<file path="src/rtl/tomasulo_rs_if.sv">
// Dispatch, CDB snoop and issue signal bundle for tomasulo_rs.
// The master modport drives dispatch/CDB/issue_rdy; the slave modport is the reservation station.
interface tomasulo_rs_if #(
  parameter int unsigned N     = 4,
  parameter int unsigned CDB_N = 2,
  parameter int unsigned W     = 32,
  parameter int unsigned TAG_W = 5,
  parameter int unsigned OP_W  = 4
);
  localparam int unsigned OccW = $clog2(N + 1);

  logic                   flush;
  logic                   dispatch_vld;
  logic                   dispatch_rdy;
  logic [OP_W-1:0]        dispatch_op;
  logic [TAG_W-1:0]       dispatch_tag;
  logic [1:0]             dispatch_busy;
  logic [2*W-1:0]         dispatch_oprand;
  logic [CDB_N-1:0]       cdb_vld;
  logic [CDB_N*TAG_W-1:0] cdb_tag;
  logic [CDB_N*W-1:0]     cdb_wdata;
  logic                   issue_vld;
  logic                   issue_rdy;
  logic [OP_W-1:0]        issue_op;
  logic [TAG_W-1:0]       issue_tag;
  logic [2*W-1:0]         issue_rdata;
  logic [OccW-1:0]        occupancy;

  modport master (
    output flush, dispatch_vld, dispatch_op, dispatch_tag, dispatch_busy, dispatch_oprand,
    output cdb_vld, cdb_tag, cdb_wdata, issue_rdy,
    input  dispatch_rdy, issue_vld, issue_op, issue_tag, issue_rdata, occupancy
  );

  modport slave (
    input  flush, dispatch_vld, dispatch_op, dispatch_tag, dispatch_busy, dispatch_oprand,
    input  cdb_vld, cdb_tag, cdb_wdata, issue_rdy,
    output dispatch_rdy, issue_vld, issue_op, issue_tag, issue_rdata, occupancy
  );
endinterface

</file>
<file path="src/rtl/tomasulo_rs.sv">
// Reservation station: N entries snooping CDB_N result buses, oldest-ready issue via one output
// register. Define TOMASULO_RS_BYPASS_EN to let a fully ready dispatch load the output directly.
module tomasulo_rs #(
  parameter int unsigned N     = 4,
  parameter int unsigned CDB_N = 2,
  parameter int unsigned W     = 32,
  parameter int unsigned TAG_W = 5,
  parameter int unsigned OP_W  = 4
) (
  input logic          clk,
  input logic          rst,
  tomasulo_rs_if.slave bus
);
  localparam int unsigned OccW = $clog2(N + 1);

  typedef struct packed {
    logic                vld;
    logic [OP_W-1:0]     op;
    logic [TAG_W-1:0]    tag;
    logic [1:0]          busy;
    logic [1:0][W-1:0]   val;  // busy operand keeps its pending tag in the low TAG_W bits
  } entry_t;

  entry_t [N-1:0]        ent_q, ent_d;
  logic [N-1:0][N-1:0]   older_q, older_d;  // older_q[i][j]: entry i was dispatched before j
  logic                  out_vld_q, out_vld_d;
  logic [OP_W-1:0]       out_op_q, out_op_d;
  logic [TAG_W-1:0]      out_tag_q, out_tag_d;
  logic [1:0][W-1:0]     out_val_q, out_val_d;

  logic [N-1:0]          rdy, sel_oh, free_oh;
  logic                  any_rdy, free_found, full;
  entry_t                sel_ent;
  logic [OccW-1:0]       occ;
  logic [1:0]            d_busy;
  logic [1:0][W-1:0]     d_val;
  logic [W:0]            hit;
  logic                  disp_fire, out_free, bypass;

  // Returns {match, data}; scanning downwards lets the lowest matching channel win.
  function automatic logic [W:0] snoop(input logic [TAG_W-1:0] t);
    logic [W:0] r;
    r = '0;
    for (int c = int'(CDB_N) - 1; c >= 0; c--) begin
      if (bus.cdb_vld[c] && bus.cdb_tag[c*TAG_W +: TAG_W] == t) begin
        r = {1'b1, bus.cdb_wdata[c*W +: W]};
      end
    end
    return r;
  endfunction

  always_comb begin
    occ        = '0;
    rdy        = '0;
    free_oh    = '0;
    free_found = 1'b0;
    for (int i = 0; i < N; i++) begin
      occ    = occ + OccW'(ent_q[i].vld);
      rdy[i] = ent_q[i].vld && (ent_q[i].busy == 2'b00);
      if (!ent_q[i].vld && !free_found) begin
        free_oh[i] = 1'b1;
        free_found = 1'b1;
      end
    end
    any_rdy = |rdy;
    full    = (occ == OccW'(N));
  end

  always_comb begin
    sel_oh  = '0;
    sel_ent = '0;
    for (int i = 0; i < N; i++) begin
      sel_oh[i] = rdy[i];
      for (int j = 0; j < N; j++) begin
        if (j != i && rdy[j] && older_q[j][i]) sel_oh[i] = 1'b0;
      end
      if (sel_oh[i]) sel_ent = ent_q[i];
    end
  end

  // Same-cycle capture of dispatch operands.
  always_comb begin
    d_busy = bus.dispatch_busy;
    d_val  = bus.dispatch_oprand;
    for (int k = 0; k < 2; k++) begin
      if (bus.dispatch_busy[k]) begin
        if (snoop(d_val[k][TAG_W-1:0]) != '0) begin
          d_busy[k] = 1'b0;
          d_val[k]  = snoop(bus.dispatch_oprand[k*W +: TAG_W]) & {1'b0, {W{1'b1}}};
        end
      end
    end
  end

  assign disp_fire = bus.dispatch_vld && bus.dispatch_rdy;
  assign out_free  = !out_vld_q || bus.issue_rdy;

`ifdef TOMASULO_RS_BYPASS_EN
  assign bypass = disp_fire && (d_busy == 2'b00) && out_free && !any_rdy;
`else
  assign bypass = 1'b0;
`endif

  always_comb begin
    ent_d     = ent_q;
    older_d   = older_q;
    out_vld_d = out_vld_q;
    out_op_d  = out_op_q;
    out_tag_d = out_tag_q;
    out_val_d = out_val_q;
    hit       = '0;

    for (int i = 0; i < N; i++) begin
      for (int k = 0; k < 2; k++) begin
        if (ent_q[i].vld && ent_q[i].busy[k]) begin
          hit = snoop(ent_q[i].val[k][TAG_W-1:0]);
          if (hit[W]) begin
            ent_d[i].busy[k] = 1'b0;
            ent_d[i].val[k]  = hit[W-1:0];
          end
        end
      end
    end

    if (out_free) begin
      if (any_rdy) begin
        out_vld_d = 1'b1;
        out_op_d  = sel_ent.op;
        out_tag_d = sel_ent.tag;
        out_val_d = sel_ent.val;
        for (int i = 0; i < N; i++) begin
          if (sel_oh[i]) ent_d[i].vld = 1'b0;
        end
      end else if (bypass) begin
        out_vld_d = 1'b1;
        out_op_d  = bus.dispatch_op;
        out_tag_d = bus.dispatch_tag;
        out_val_d = d_val;
      end else begin
        out_vld_d = 1'b0;
      end
    end

    if (disp_fire && !bypass) begin
      for (int i = 0; i < N; i++) begin
        if (free_oh[i]) begin
          ent_d[i].vld  = 1'b1;
          ent_d[i].op   = bus.dispatch_op;
          ent_d[i].tag  = bus.dispatch_tag;
          ent_d[i].busy = d_busy;
          ent_d[i].val  = d_val;
          for (int j = 0; j < N; j++) begin
            older_d[i][j] = 1'b0;
            older_d[j][i] = ent_q[j].vld;
          end
        end
      end
    end
  end

  always_ff @(posedge clk) begin
    if (rst || bus.flush) begin
      ent_q     <= '0;
      out_vld_q <= 1'b0;
      out_op_q  <= '0;
      out_tag_q <= '0;
      out_val_q <= '0;
      if (rst) older_q <= '0;
    end else begin
      ent_q     <= ent_d;
      older_q   <= older_d;
      out_vld_q <= out_vld_d;
      out_op_q  <= out_op_d;
      out_tag_q <= out_tag_d;
      out_val_q <= out_val_d;
    end
  end

  assign bus.dispatch_rdy = !full && !rst;
  assign bus.occupancy    = occ;
  assign bus.issue_vld    = out_vld_q;
  assign bus.issue_op     = out_op_q;
  assign bus.issue_tag    = out_tag_q;
  assign bus.issue_rdata  = out_val_q;

endmodule
</file>
<file path="src/flat_wrapper.sv">
// flat-port wrapper written by rule: the top's interface ports become plain ports
module tomasulo_rs_flat 
#(
  parameter int unsigned N     = 4,
  parameter int unsigned CDB_N = 2,
  parameter int unsigned W     = 32,
  parameter int unsigned TAG_W = 5,
  parameter int unsigned OP_W  = 4
)
  (clk, rst, bus_flush, bus_dispatch_vld, bus_dispatch_op, bus_dispatch_tag, bus_dispatch_busy, bus_dispatch_oprand, bus_cdb_vld, bus_cdb_tag, bus_cdb_wdata, bus_issue_rdy, bus_dispatch_rdy, bus_issue_vld, bus_issue_op, bus_issue_tag, bus_issue_rdata, bus_occupancy);
  tomasulo_rs_if #(.N(N), .CDB_N(CDB_N), .W(W), .TAG_W(TAG_W), .OP_W(OP_W)) bus_i ();
  input logic clk;
  input logic rst;
  input wire logic [$bits(bus_i.flush)-1:0] bus_flush;
  input wire logic [$bits(bus_i.dispatch_vld)-1:0] bus_dispatch_vld;
  input wire logic [$bits(bus_i.dispatch_op)-1:0] bus_dispatch_op;
  input wire logic [$bits(bus_i.dispatch_tag)-1:0] bus_dispatch_tag;
  input wire logic [$bits(bus_i.dispatch_busy)-1:0] bus_dispatch_busy;
  input wire logic [$bits(bus_i.dispatch_oprand)-1:0] bus_dispatch_oprand;
  input wire logic [$bits(bus_i.cdb_vld)-1:0] bus_cdb_vld;
  input wire logic [$bits(bus_i.cdb_tag)-1:0] bus_cdb_tag;
  input wire logic [$bits(bus_i.cdb_wdata)-1:0] bus_cdb_wdata;
  input wire logic [$bits(bus_i.issue_rdy)-1:0] bus_issue_rdy;
  output wire logic [$bits(bus_i.dispatch_rdy)-1:0] bus_dispatch_rdy;
  output wire logic [$bits(bus_i.issue_vld)-1:0] bus_issue_vld;
  output wire logic [$bits(bus_i.issue_op)-1:0] bus_issue_op;
  output wire logic [$bits(bus_i.issue_tag)-1:0] bus_issue_tag;
  output wire logic [$bits(bus_i.issue_rdata)-1:0] bus_issue_rdata;
  output wire logic [$bits(bus_i.occupancy)-1:0] bus_occupancy;
  assign bus_i.flush = bus_flush;
  assign bus_i.dispatch_vld = bus_dispatch_vld;
  assign bus_i.dispatch_op = bus_dispatch_op;
  assign bus_i.dispatch_tag = bus_dispatch_tag;
  assign bus_i.dispatch_busy = bus_dispatch_busy;
  assign bus_i.dispatch_oprand = bus_dispatch_oprand;
  assign bus_i.cdb_vld = bus_cdb_vld;
  assign bus_i.cdb_tag = bus_cdb_tag;
  assign bus_i.cdb_wdata = bus_cdb_wdata;
  assign bus_i.issue_rdy = bus_issue_rdy;
  assign bus_dispatch_rdy = bus_i.dispatch_rdy;
  assign bus_issue_vld = bus_i.issue_vld;
  assign bus_issue_op = bus_i.issue_op;
  assign bus_issue_tag = bus_i.issue_tag;
  assign bus_issue_rdata = bus_i.issue_rdata;
  assign bus_occupancy = bus_i.occupancy;
  tomasulo_rs #(.N(N), .CDB_N(CDB_N), .W(W), .TAG_W(TAG_W), .OP_W(OP_W)) u_core (.clk(clk), .rst(rst), .bus(bus_i));
endmodule
</file>
<file path="config.mk">
export PLATFORM = asap7
export DESIGN_NAME = tomasulo_rs_flat
export DESIGN_NICKNAME = d
export VERILOG_FILES = /design/src/rtl/tomasulo_rs_if.sv /design/src/rtl/tomasulo_rs.sv /design/src/flat_wrapper.sv
export SDC_FILE = /design/constraint.sdc
export NUM_CORES = 1
export LEC_CHECK = 0
export BUFFER_PORTS_ARGS = -buffer_cell BUFx3_ASAP7_75t_R
export CAP_MARGIN = 20
export CORE_MARGIN = 2.5
export CORE_UTILIZATION = 45
export CORNER = WC
export DETAILED_ROUTE_END_ITERATION = 8
export GPL_TIMING_DRIVEN = 0
export HOLD_SLACK_MARGIN = 6.0
export PLACE_DENSITY = 0.69
export SYNTH_ARGS = -nofsm -noshare
export SYNTH_HDL_FRONTEND = slang
export SYNTH_SLANG_ARGS = --single-unit
</file>
<file path="constraint.sdc">
# times in ps, capacitances in fF
create_clock -name clk -period 689 [get_ports clk]
set_input_delay 34.45 -clock clk [delete_from_list [all_inputs] [get_ports clk]]
set_output_delay 34.45 -clock clk [all_outputs]
set_load 1 [all_outputs]
</file>
==> results of run 1 <==
-- metrics by stage --
stage / instances / util, % / setup TNS, ps / instance area [um^2] / power [W]
global route: 4081 / 50.7 / 0 / 466 / 0.00121
global placement: 3831 / 47.9 / -3286 / 440 / 0.000717
CTS: 4079 / 50.7 / 0 / 466 / 0.00119
finish: 4081 / 50.7 / 0 / 466 / 0.00120
floorplan: 3385 / - / 0 / 417 / 0.000670
detailed placement: 3831 / 47.9 / -3193 / 440 / 0.000718
-- final cells by class --
cell class | instances | area [um^2] | share of cell area (%)
plain buffers | 479 | 37.8 | 8.10
inverters | 291 | 12.7 | 2.73
well taps | 281 | 8.19 | 1.76
flip-flops and latches | 390 | 114 | 24.4
repair buffers | 367 | 29.2 | 6.25
clock buffers | 40 | 10.8 | 2.32
clock inverters | 8 | 0.612 | 0.131
multi-input cells | 2225 | 253 | 54.3
-- worst paths after layout --
kind / slack [ps] / cells past startpoint / start / to
worst max-delay path: 25 / 12 / u_core.ent_q[303] / u_core.ent_q[262]
worst min register to register: 80 / 1 / u_core.older_q[13] / u_core.older_q[13]
worst max register to register: 25 / 12 / u_core.ent_q[303] / u_core.ent_q[262]
worst min-delay path: 10 / 4 / bus_dispatch_oprand[29] / u_core.ent_q[257]
-- cells by family (layout without fill, tap and decap cells) --
group / count (synthesis) / after routing
AOI/OAI and AO/OA: 1272 / 1272
and+or+nand+nor: 878 / 878
buffers and inverters: 770 / 1185
DFF: 390 / 390
xor gates and xnor gates: 74 / 74
adders and majority gates: 1 / 1
-- per-layer routing --
metal / part of all wire, % / vias to the layer above / GRT usage, %
M7: 0 / - / 0
M6: 0.11 / 0 / 0
M5: 4.6 / 17 / 4.09
M4: 18 / 558 / 6.80
M3: 45 / 4492 / 28.5
M2: 32 / 20900 / 32.8
M1: - / 13200 / -
-- cell usage after synthesis (3+ instances only) --
| cell type | count | share of area [%] |
|---|---|---|
| BUFx2 | 401 | 7.0 |
| DFFHQNx1 | 390 | 27 |
| INVx1 | 291 | 3.0 |
| AND3x1 | 254 | 5.3 |
| AO21x1 | 238 | 5.0 |
| OA21x2 | 215 | 5.3 |
| OA211x2 | 212 | 5.9 |
| OR3x1 | 157 | 3.3 |
| AO221x1 | 140 | 4.9 |
| AND4x1 | 126 | 3.1 |
| OA22x2 | 110 | 3.8 |
| NAND2x1 | 108 | 2.3 |
| OA31x2 | 104 | 5.4 |
| AOI21x1 | 94 | 2.6 |
| AND2x2 | 91 | 1.9 |
| BUFx3 | 53 | 1.1 |
| OR2x2 | 53 | 1.1 |
| NOR2x1 | 50 | 1.0 |
| AO32x1 | 48 | 1.3 |
| XOR2x2 | 40 | 1.5 |
| AO222x2 | 33 | 1.4 |
| XNOR2x2 | 31 | 1.2 |
| AO22x1 | 28 | 0.88 |
| BUFx6f | 21 | 0.73 |
| OR4x1 | 14 | 0.34 |
| OAI22x1 | 11 | 0.38 |
| OAI21x1 | 9 | 0.25 |
| AOI22x1 | 7 | 0.24 |
| NAND3x1 | 7 | 0.27 |
| AND4x2 | 5 | 0.14 |
| NAND2x2 | 4 | 0.14 |
| OA221x2 | 4 | 0.22 |
| AND5x1 | 3 | 0.084 |
| AND5x2 | 3 | 0.21 |
| AO33x2 | 3 | 0.10 |
| OA222x2 | 3 | 0.13 |
-- power by group --
group	switching (W)	internal (W)	leakage [nW]
combinational	0.000104	0.0000754	5300
sequential	0.00000271	0.000533	982
clock	0.000211	0.000263	242
total	0.000317	0.000871	6530
-- worst max-delay path, delay by kind of cell (launching register included) --
kind / cells / cell delay (ps)
AOI/OAI and AO/OA: 3 / 104
and+or+nand+nor: 2 / 94
adders and majority gates: 1 / 80
buffers and inverters: 6 / 249
DFF: 1 / 106
-- what timing repair did --
action                                  CTS  global route
pin swaps                                 1             1
endpoints found under the hold margin   279             1
gates resized for setup                   4             2
setup buffers                             6             1
hold buffers                            194             1
endpoints found under the setup margin   79            28
-- flip-flops by register name, indices dropped and copies added, names as in the netlist --
register,flops
u_core.bus.issue_vld,1
u_core.bus.issue_tag,5
u_core.bus.issue_op,4
u_core.older_q,12
u_core.bus.issue_rdata,64
u_core.ent_q,304
==> metrics.md, run 1 <==
| Metric | Value |
|---|---|
| Status | finished, final reports clean |
| Drc violations | 0 |
| Sinks on Clock Net | between 300 and 400 |
| HPWL Detailed | around 12000 um |
| Global Route Usage Sum | 14.8% |
| CP Data Arrival Time | around 790 ps |
| FMAX | 1510 MHz |
| Period Utilization, post-route | around 96% |
| Actual slew at the worst max-slew pin | 255 ps |
| Wl on M2 | ~5300 um |
| Wire per inst | 4.05 um |
| Inserted Diodes | 0 |
| Mapped Cells | approximately 3400 |
| Startpoint Class | register |
| CTS max path bufs | 3 |
| Register area share after synthesis | 27.2% |
| Clock skew | 18.1 ps |
| Synth Net Count | between 3000 and 4000 |
| Adder-cell share of the synthesized area | less than 1% |
| Worst skew pair latency | 148 ps |
| Layout cell share with drive strength beyond 1 | 47.8% |
| Yosys reg bits | 390 |
| Crit path time final | 664 ps |
| Max Cap Viol | 0 |
| Root Driver | BUFx8 |
| DR WL M3 | 7380 um |
| Slew margin rel. | 20.3% |
| Cell variety after synth | 51 |
| Fillers | between 4000 and 5000 |
| CP Cell Sequence | FAx1, INVx1, OR4x1, BUFx2, AND4x1, BUFx3, AO21x1, BUFx3, BUFx6f, OAI22x1, OA21x2, BUFx2 |
| Commonest cells after routing, fill and taps aside | BUFx2, DFFHQNx1, INVx1 |
| GRT overflow | 0 |
| Ys async rst share | 0% |
| CP max stage cell | DFFHQNx2 |
| Simple-gate share of the synthesized area | 19.3% |
| RSZ-0062 raised after global routing | no |
| Main flop type after synthesis | DFFHQNx1 |
| Leakage power | 6530 nW |
| Worst vdd ir | 2.15 mV |
| Area growth from synthesis to layout | 11.7% |
| Fin nets | 3937 |
| Placement Rows | 112 |
| ANT nets after route | 0 |
| Crit path max fanout | 10 |
| Final setup vio count | 0 |
| Main combinational cell family by area after synthesis | compound AO/OA/AOI/OAI gates |
| Core area | ~900 um^2 |
| Pwr Density | 2560 nW/um^2 |
| DRT iter0 DRCs | about 1200 |
| Critical Path Max Stage Delay | 106 ps |
| Global-route wire length before repair | 22300 um |
| Die X | 35.5 um |
| Die area | 1260 um^2 |
| CTS clk-pin slew, worst paths | between 20 and 25 ps |
| Tightest Hold Check Type | input port to register |
| CTS tree | done |
| Largest net degree at the start of global routing | 21 |
| Dpl ws | -82.0 ps |
| Worst setup margin | 24.8 ps |
| Fin Hold WS | 10.2 ps |
| Vias per cell | 9.59 |
| Critical Path RT | between 800 and 900 ps |
| I/O Pins | 234 |
| Via count | 39100 |
| Post-synthesis compound-gate area fraction | between 30% and 40% |
| RePlAce Congestion | 0.669 |
| H-tree depth | 1 |
| Synth warn | 1 |
| Mapped Area | 417 um^2 |
| Initial core utilization | 45.4% |
| Buffers on Ports | ~170 |
| Crit path capture type | register |
| M4 wire length | 3030 um |
| Avg Cell Area, Syn | 0.123 um^2 |
| Total wire length | 16500 um |
| First-pass DRT Iterations | 5 |
| Die H | 35.5 um |
| Slew Limit Fails | 0 |
| CTS buffer count | 26 |
| Xor and xnor fraction of the mapped netlist area | approximately 2.9% |
| Final number of hold-violating endpoints | 0 |
| WS Path Type | register to register |
| Most common cell after layout, fill and taps aside | BUFx2 |
| Vias in the first global route | 32200 |
Note: power is estimated with default switching activity, not from simulation.
==> inputs of run 2 (changes only) <==
--- a/config.mk
+++ b/config.mk
@@ -10,10 +10,10 @@
 export CORE_MARGIN = 2.5
 export CORE_UTILIZATION = 45
 export CORNER = WC
+export CTS_BUF_LIST = BUFx16f_ASAP7_75t_R
 export DETAILED_ROUTE_END_ITERATION = 8
 export GPL_TIMING_DRIVEN = 0
 export HOLD_SLACK_MARGIN = 6.0
-export PLACE_DENSITY = 0.69
 export SYNTH_ARGS = -nofsm -noshare
 export SYNTH_HDL_FRONTEND = slang
 export SYNTH_SLANG_ARGS = --single-unit
==> metrics.md, run 2 (same netlist as run 1, synthesis figures left out) <==
| Metric | Value |
|---|---|
| Status | finished, final reports clean |
| WS Path Type | register to register |
| Placement Rows | ~110 |
| FMAX | approximately 1500 MHz |
| I/O Pins | 234 |
| RR Endpoint | u_core.ent_q[280] |
| CP Data Arrival Time | between 700 and 800 ps |
| Clock skew | 11.8 ps |
| Fin nets | between 3000 and 4000 |
| Placed Area | 440 um^2 |
| Util after Layout | 49.3% |
| Commonest cells after routing, fill and taps aside | BUFx2, DFFHQNx1, INVx1 |
| CTS tree | done |
| Buffers on Ports | 165 |
| Actual slew at the worst max-slew pin | ~220 ps |
| R2R cell count | 11 |
| Placed instance count | 3831 |
| Most common cell after layout, fill and taps aside | BUFx2 |
| Slew Limit Fails | 0 |
| Initial core utilization | 45.4% |
| Biggest register | u_core.ent_q |
| Worst setup margin | approximately 20 ps |
| Period Utilization, post-route | 97.1% |
| Via count | 38800 |
| Pwr Density | about 2500 nW/um^2 |
| DRT iter0 DRCs | 1042 |
| Area growth from synthesis to layout | 8.58% |
| CP Capture Point | u_core.ent_q[280] |
| Critical Path RT | 777 ps |
| RePlAce Congestion | 0.643 |
| ANT nets after route | 0 |
| Max FFs per register | about 300 |
| Fin Hold WS | 14.3 ps |
| Layout cell share with drive strength beyond 1 | 45.4% |
| Final setup vio count | 0 |
| Dpl ws | -63.9 ps |
| Global Route Usage Sum | 15.0% |
| RSZ-0062 raised after global routing | no |
| Design area | roughly 450 um^2 |
| First-pass DRT Iterations | 5 |
| GRT overflow | 0 |
| CTS max path bufs | 3 |
| Inserted Diodes | 0 |
| HPWL Detailed | about 13000 um |
| Worst r2r src | u_core.ent_q[75] |
| Worst skew pair latency | 113 ps |
| Core area | 919 um^2 |
| Die area | roughly 1300 um^2 |
| Vias per cell | 9.91 |
| Global-route wire length before repair | roughly 23000 um |
| Crit path max fanout | 10 |
| Die X | about 35 um |
| Sinks on Clock Net | 390 |
| Crit path time final | 669 ps |
| Drc violations | 0 |
| Vias in the first global route | between 30000 and 40000 |
| Crit path from | u_core.ent_q[75] |
| Sequential cell area | 114 um^2 |
| Root Driver | BUFx16f |
| Non-filler cells, final | approximately 3900 |
| CTS buffer count | 25 |
| Crit path capture type | register |
| Slew margin rel. | 29.8% |
| CTS clk-pin slew, worst paths | 25 ps |
| R2r setup slk | roughly 20 ps |
| Tightest Hold Check Type | input port to register |
| Area of the multi-input gates | 253 um^2 |
| Final number of hold-violating endpoints | 0 |
| Die H | 35.5 um |
| Startpoint Class | register |
| Leakage power | 6320 nW |
| Total wire length | 16800 um |
| Worst vdd ir | between 1.5 and 2 mV |
| H-tree depth | 1 |
| Max Cap Viol | 0 |
| Largest net degree at the start of global routing | 23 |
| Fillers | 4922 |
| Wire per inst | 4.30 um |
[run 2: cell count changes in the layout (fill, tap and decap cells not counted), sizes merged]
cell / previous run / this run
INV: 299 / 307
BUF: 886 / 712
CKINVDC: 0 / 1
[run 2: metrics by stage]
step	TNS (ps)	power, W
after floorplan	0	0.000670
after global placement	-2956	0.000717
after detailed placement	-3221	0.000719
after CTS	0	0.00113
after global routing	0	0.00115
final	0	0.00114
[run 2: worst max-delay path: stages (launching register included)]
cell and delay, ps:
DFFHQNx2 107, FAx1 85, INVx1 27, OR4x1 61, BUFx2 52, AND4x1 37, BUFx3 48, AO21x1 42
BUFx3 51, BUFx6f 50, NOR2x1 23, OA31x2 41
[run 2: cell type report]
class / count / share of cell area, %
clock buffer: 27 / 1.91
sequential: 390 / 25.1
tap: 281 / 1.81
timing repair buffer: 206 / 3.84
buffer: 479 / 8.33
inverter: 291 / 2.81
clock inverter: 17 / 0.319
multi-input combinational: 2225 / 55.9
[run 2: per-layer routing]
layer / up-vias / track usage, % / wire length (um)
M3: 4371 / 28.1 / 7350
M1: 12900 / - / -
M7: - / 0.136 / 18
M2: 21000 / 33.6 / 5670
M6: 10 / 0.0721 / 24
M5: 28 / 4.11 / 743
M4: 528 / 7.54 / 3030
[run 2: power by group]
| part | switching [W] | total [W] | internal (W) |
|---|---|---|---|
| combinational | 0.000100 | 0.000172 | 0.0000670 |
| sequential | 0.00000273 | 0.000537 | 0.000533 |
| clock | 0.000212 | 0.000430 | 0.000218 |
| total | 0.000315 | 0.00114 | 0.000818 |
[run 2: worst min-delay path by stage]
stage,startpoint,to,slack [ps],cells after the start
after floorplan,bus_dispatch_oprand[0],u_core.ent_q[0],54,2
after global placement,u_core.older_q[13],u_core.older_q[13],78,1
after detailed placement,u_core.older_q[13],u_core.older_q[13],78,1
after CTS,bus_cdb_wdata[36],u_core.ent_q[36],7,3
after global routing,bus_dispatch_oprand[29],u_core.ent_q[105],9,3
final,bus_dispatch_oprand[29],u_core.ent_q[105],14,3
[run 2: repair_timing]
action / in CTS / in global routing
hold endpoints to repair: 94 / 0
resized for setup: 1 / 4
setup buffers: 2 / 2
setup endpoints to repair: 83 / 55
pin swaps: 1 / 1
hold buffers: 37 / 0
==> inputs of run 3 (changes only) <==
--- a/config.mk
+++ b/config.mk
@@ -8,7 +8,7 @@
 export BUFFER_PORTS_ARGS = -buffer_cell BUFx3_ASAP7_75t_R
 export CAP_MARGIN = 20
 export CORE_MARGIN = 2.5
-export CORE_UTILIZATION = 45
+export CORE_UTILIZATION = 43
 export CORNER = WC
 export CTS_BUF_LIST = BUFx16f_ASAP7_75t_R
 export DETAILED_ROUTE_END_ITERATION = 8
==> metrics.md, run 3 (same netlist as run 1, synthesis figures left out) <==
| Metric | Value |
|---|---|
| Crit path time final | slightly below 700 ps |
| Largest net degree at the start of global routing | 21 |
| Worst setup margin | 12.8 ps |
| Core area | 957 um^2 |
| Via count | 38500 |
| Fin nets | ~3800 |
| Wire per inst | about 4.4 um |
| Worst path bufs/invs | 4 |
| Initial core utilization | between 40% and 50% |
| HPWL Detailed | 12700 um |
| CTS tree | done |
| Crit path max fanout | 10 |
| Leakage power | roughly 6300 nW |
| Dpl ws | -84.3 ps |
| Drc violations | 0 |
| Sinks on Clock Net | 390 |
| Tightest Hold Check Type | input port to register |
| Final setup vio count | 0 |
| Clock skew | 13.6 ps |
| Period Utilization, post-route | 98.1% |
| Die area | 1310 um^2 |
| RePlAce Congestion | 0.665 |
| Pint | 0.000818 W |
| Most common cell after layout, fill and taps aside | BUFx2 |
| Max FFs per register | 304 |
| Fillers | 5190 |
| Layout cell share with drive strength beyond 1 | 45.5% |
| WS Path Type | register to register |
| Vias per cell | around 9.8 |
| Cell family with most CP delay | buffers and inverters |
| Part of the power in the clock network | 37.7% |
| Slew margin rel. | 27.5% |
| CTS clk-pin slew, worst paths | 24 ps |
| GRT overflow | 0 |
| DRT iter0 DRCs | 1225 |
| Total wire length | 17100 um |
| Reg power frac | 47.1% |
| Placed Area | around 440 um^2 |
| Critical Path Max Stage Delay | 124 ps |
| I/O Pins | 234 |
| Global-route wire length before repair | 22800 um |
| Root Driver | BUFx16f |
| Sw frac | 27.7% |
| CTS max path bufs | 3 |
| Die X | roughly 36 um |
| Biggest register | u_core.ent_q |
| Status | finished, final reports clean |
| Buffers on Ports | 165 |
| Design area | 453 um^2 |
| Startpoint Class | register |
| H-tree depth | 1 |
| First-pass DRT Iterations | 5 |
| Slew Limit Fails | 0 |
| Sw Pwr | 0.000316 W |
| ANT nets after route | 0 |
| Pwr Total | between 0.001 and 0.0015 W |
| Max Cap Viol | 0 |
| CP Data Arrival Time | 765 ps |
| CP Cell Sequence | FAx1, INVx1, OR4x1, BUFx2, AND3x1, NAND2x1, BUFx3, BUFx4f, AND3x1, OA31x2 |
| Actual slew at the worst max-slew pin | around 230 ps |
| Pwr Density | about 2500 nW/um^2 |
| Inserted Diodes | 0 |
| Final number of hold-violating endpoints | 0 |
| Util after Layout | 47.4% |
| Vias in the first global route | 30900 |
| CP max stage cell | DFFHQNx2 |
| Area growth from synthesis to layout | 8.63% |
| FMAX | 1480 MHz |
| Die H | 36.2 um |
| Global Route Usage Sum | between 10% and 20% |
| Comb power frac | 15.2% |
| Commonest cells after routing, fill and taps aside | BUFx2, DFFHQNx1, INVx1 |
| Fin Hold WS | 14.6 ps |
| Placement Rows | between 100 and 150 |
| Critical Path RT | 778 ps |
| Crit path capture type | register |
| Most used cell, CP | AND3x1 |
| CTS buffer count | 26 |
| Worst vdd ir | 1.74 mV |
| Worst skew pair latency | 115 ps |
==> run 3: repair_timing <==
action,4_1_cts,5_1_grt
hold endpoints to repair,110,1
hold buffers,37,1
gates resized for setup,3,3
setup buffers,1,4
pin swaps,1,1
endpoints found under the setup margin,84,56
==> run 3: final timing paths <==
kind / startpoint / to / slack [ps] / cells past startpoint
max: u_core.ent_q[75] / u_core.ent_q[256] / 13 / 10
min: bus_dispatch_oprand[28] / u_core.ent_q[104] / 15 / 3
max reg2reg: u_core.ent_q[75] / u_core.ent_q[256] / 13 / 10
min reg2reg: u_core.older_q[12] / u_core.older_q[12] / 79 / 1
==> run 3: per-stage QoR <==
stage / TNS [ps] / cells
after floorplan: 0 / 3385
after global placement: -3205 / 3836
after detailed placement: -3613 / 3836
after CTS: -21.9 / 3922
after global routing: -2.53 / 3927
final: 0 / 3927
==> run 3: final cells by class <==
cell class	count	area (um^2)	share of cell area, %
Multi-Input combinational cell	2225	253	55.9
Sequential cell	390	114	25.1
Buffer	479	37.8	8.33
Timing Repair Buffer	208	17.6	3.87
Inverter	291	12.7	2.81
Clock buffer	27	8.66	1.91
Tap cell	286	8.34	1.84
Clock inverter	21	1.34	0.296
==> run 3: worst register-to-register path: stages (launching register included) <==
cell	delay, ps
DFFHQNx2	124
FAx1	88
INVx1	25
OR4x1	60
BUFx2	46
AND3x1	51
NAND2x1	33
BUFx3	64
BUFx4f	67
AND3x1	55
OA31x2	40
==> run 3: layer usage <==
| layer | part of all wire, % | vias up | GRT usage, % | routed length, um |
|---|---|---|---|---|
| M4 | 16 | 406 | 6.57 | 2780 |
| M5 | 3.9 | 18 | 3.45 | 663 |
| M6 | 0.13 | 0 | 0.0695 | 22 |
| M3 | 44 | 3862 | 28.2 | 7620 |
| M7 | 0 | - | 0 | 0 |
| M2 | 35 | 21400 | 33.9 | 6060 |
| M1 | - | 12900 | - | - |
==> run 3: power by group through the flow <==
stage / sequential [W] / combinational (W) / clock [W]
2_1_floorplan: 0.000554 / 0.000116 / 0
3_3_place_gp: 0.000555 / 0.000165 / 0
4_1_cts: 0.000538 / 0.000168 / 0.000427
5_1_grt: 0.000537 / 0.000176 / 0.000445
3_5_place_dp: 0.000555 / 0.000165 / 0
6_report: 0.000537 / 0.000174 / 0.000429
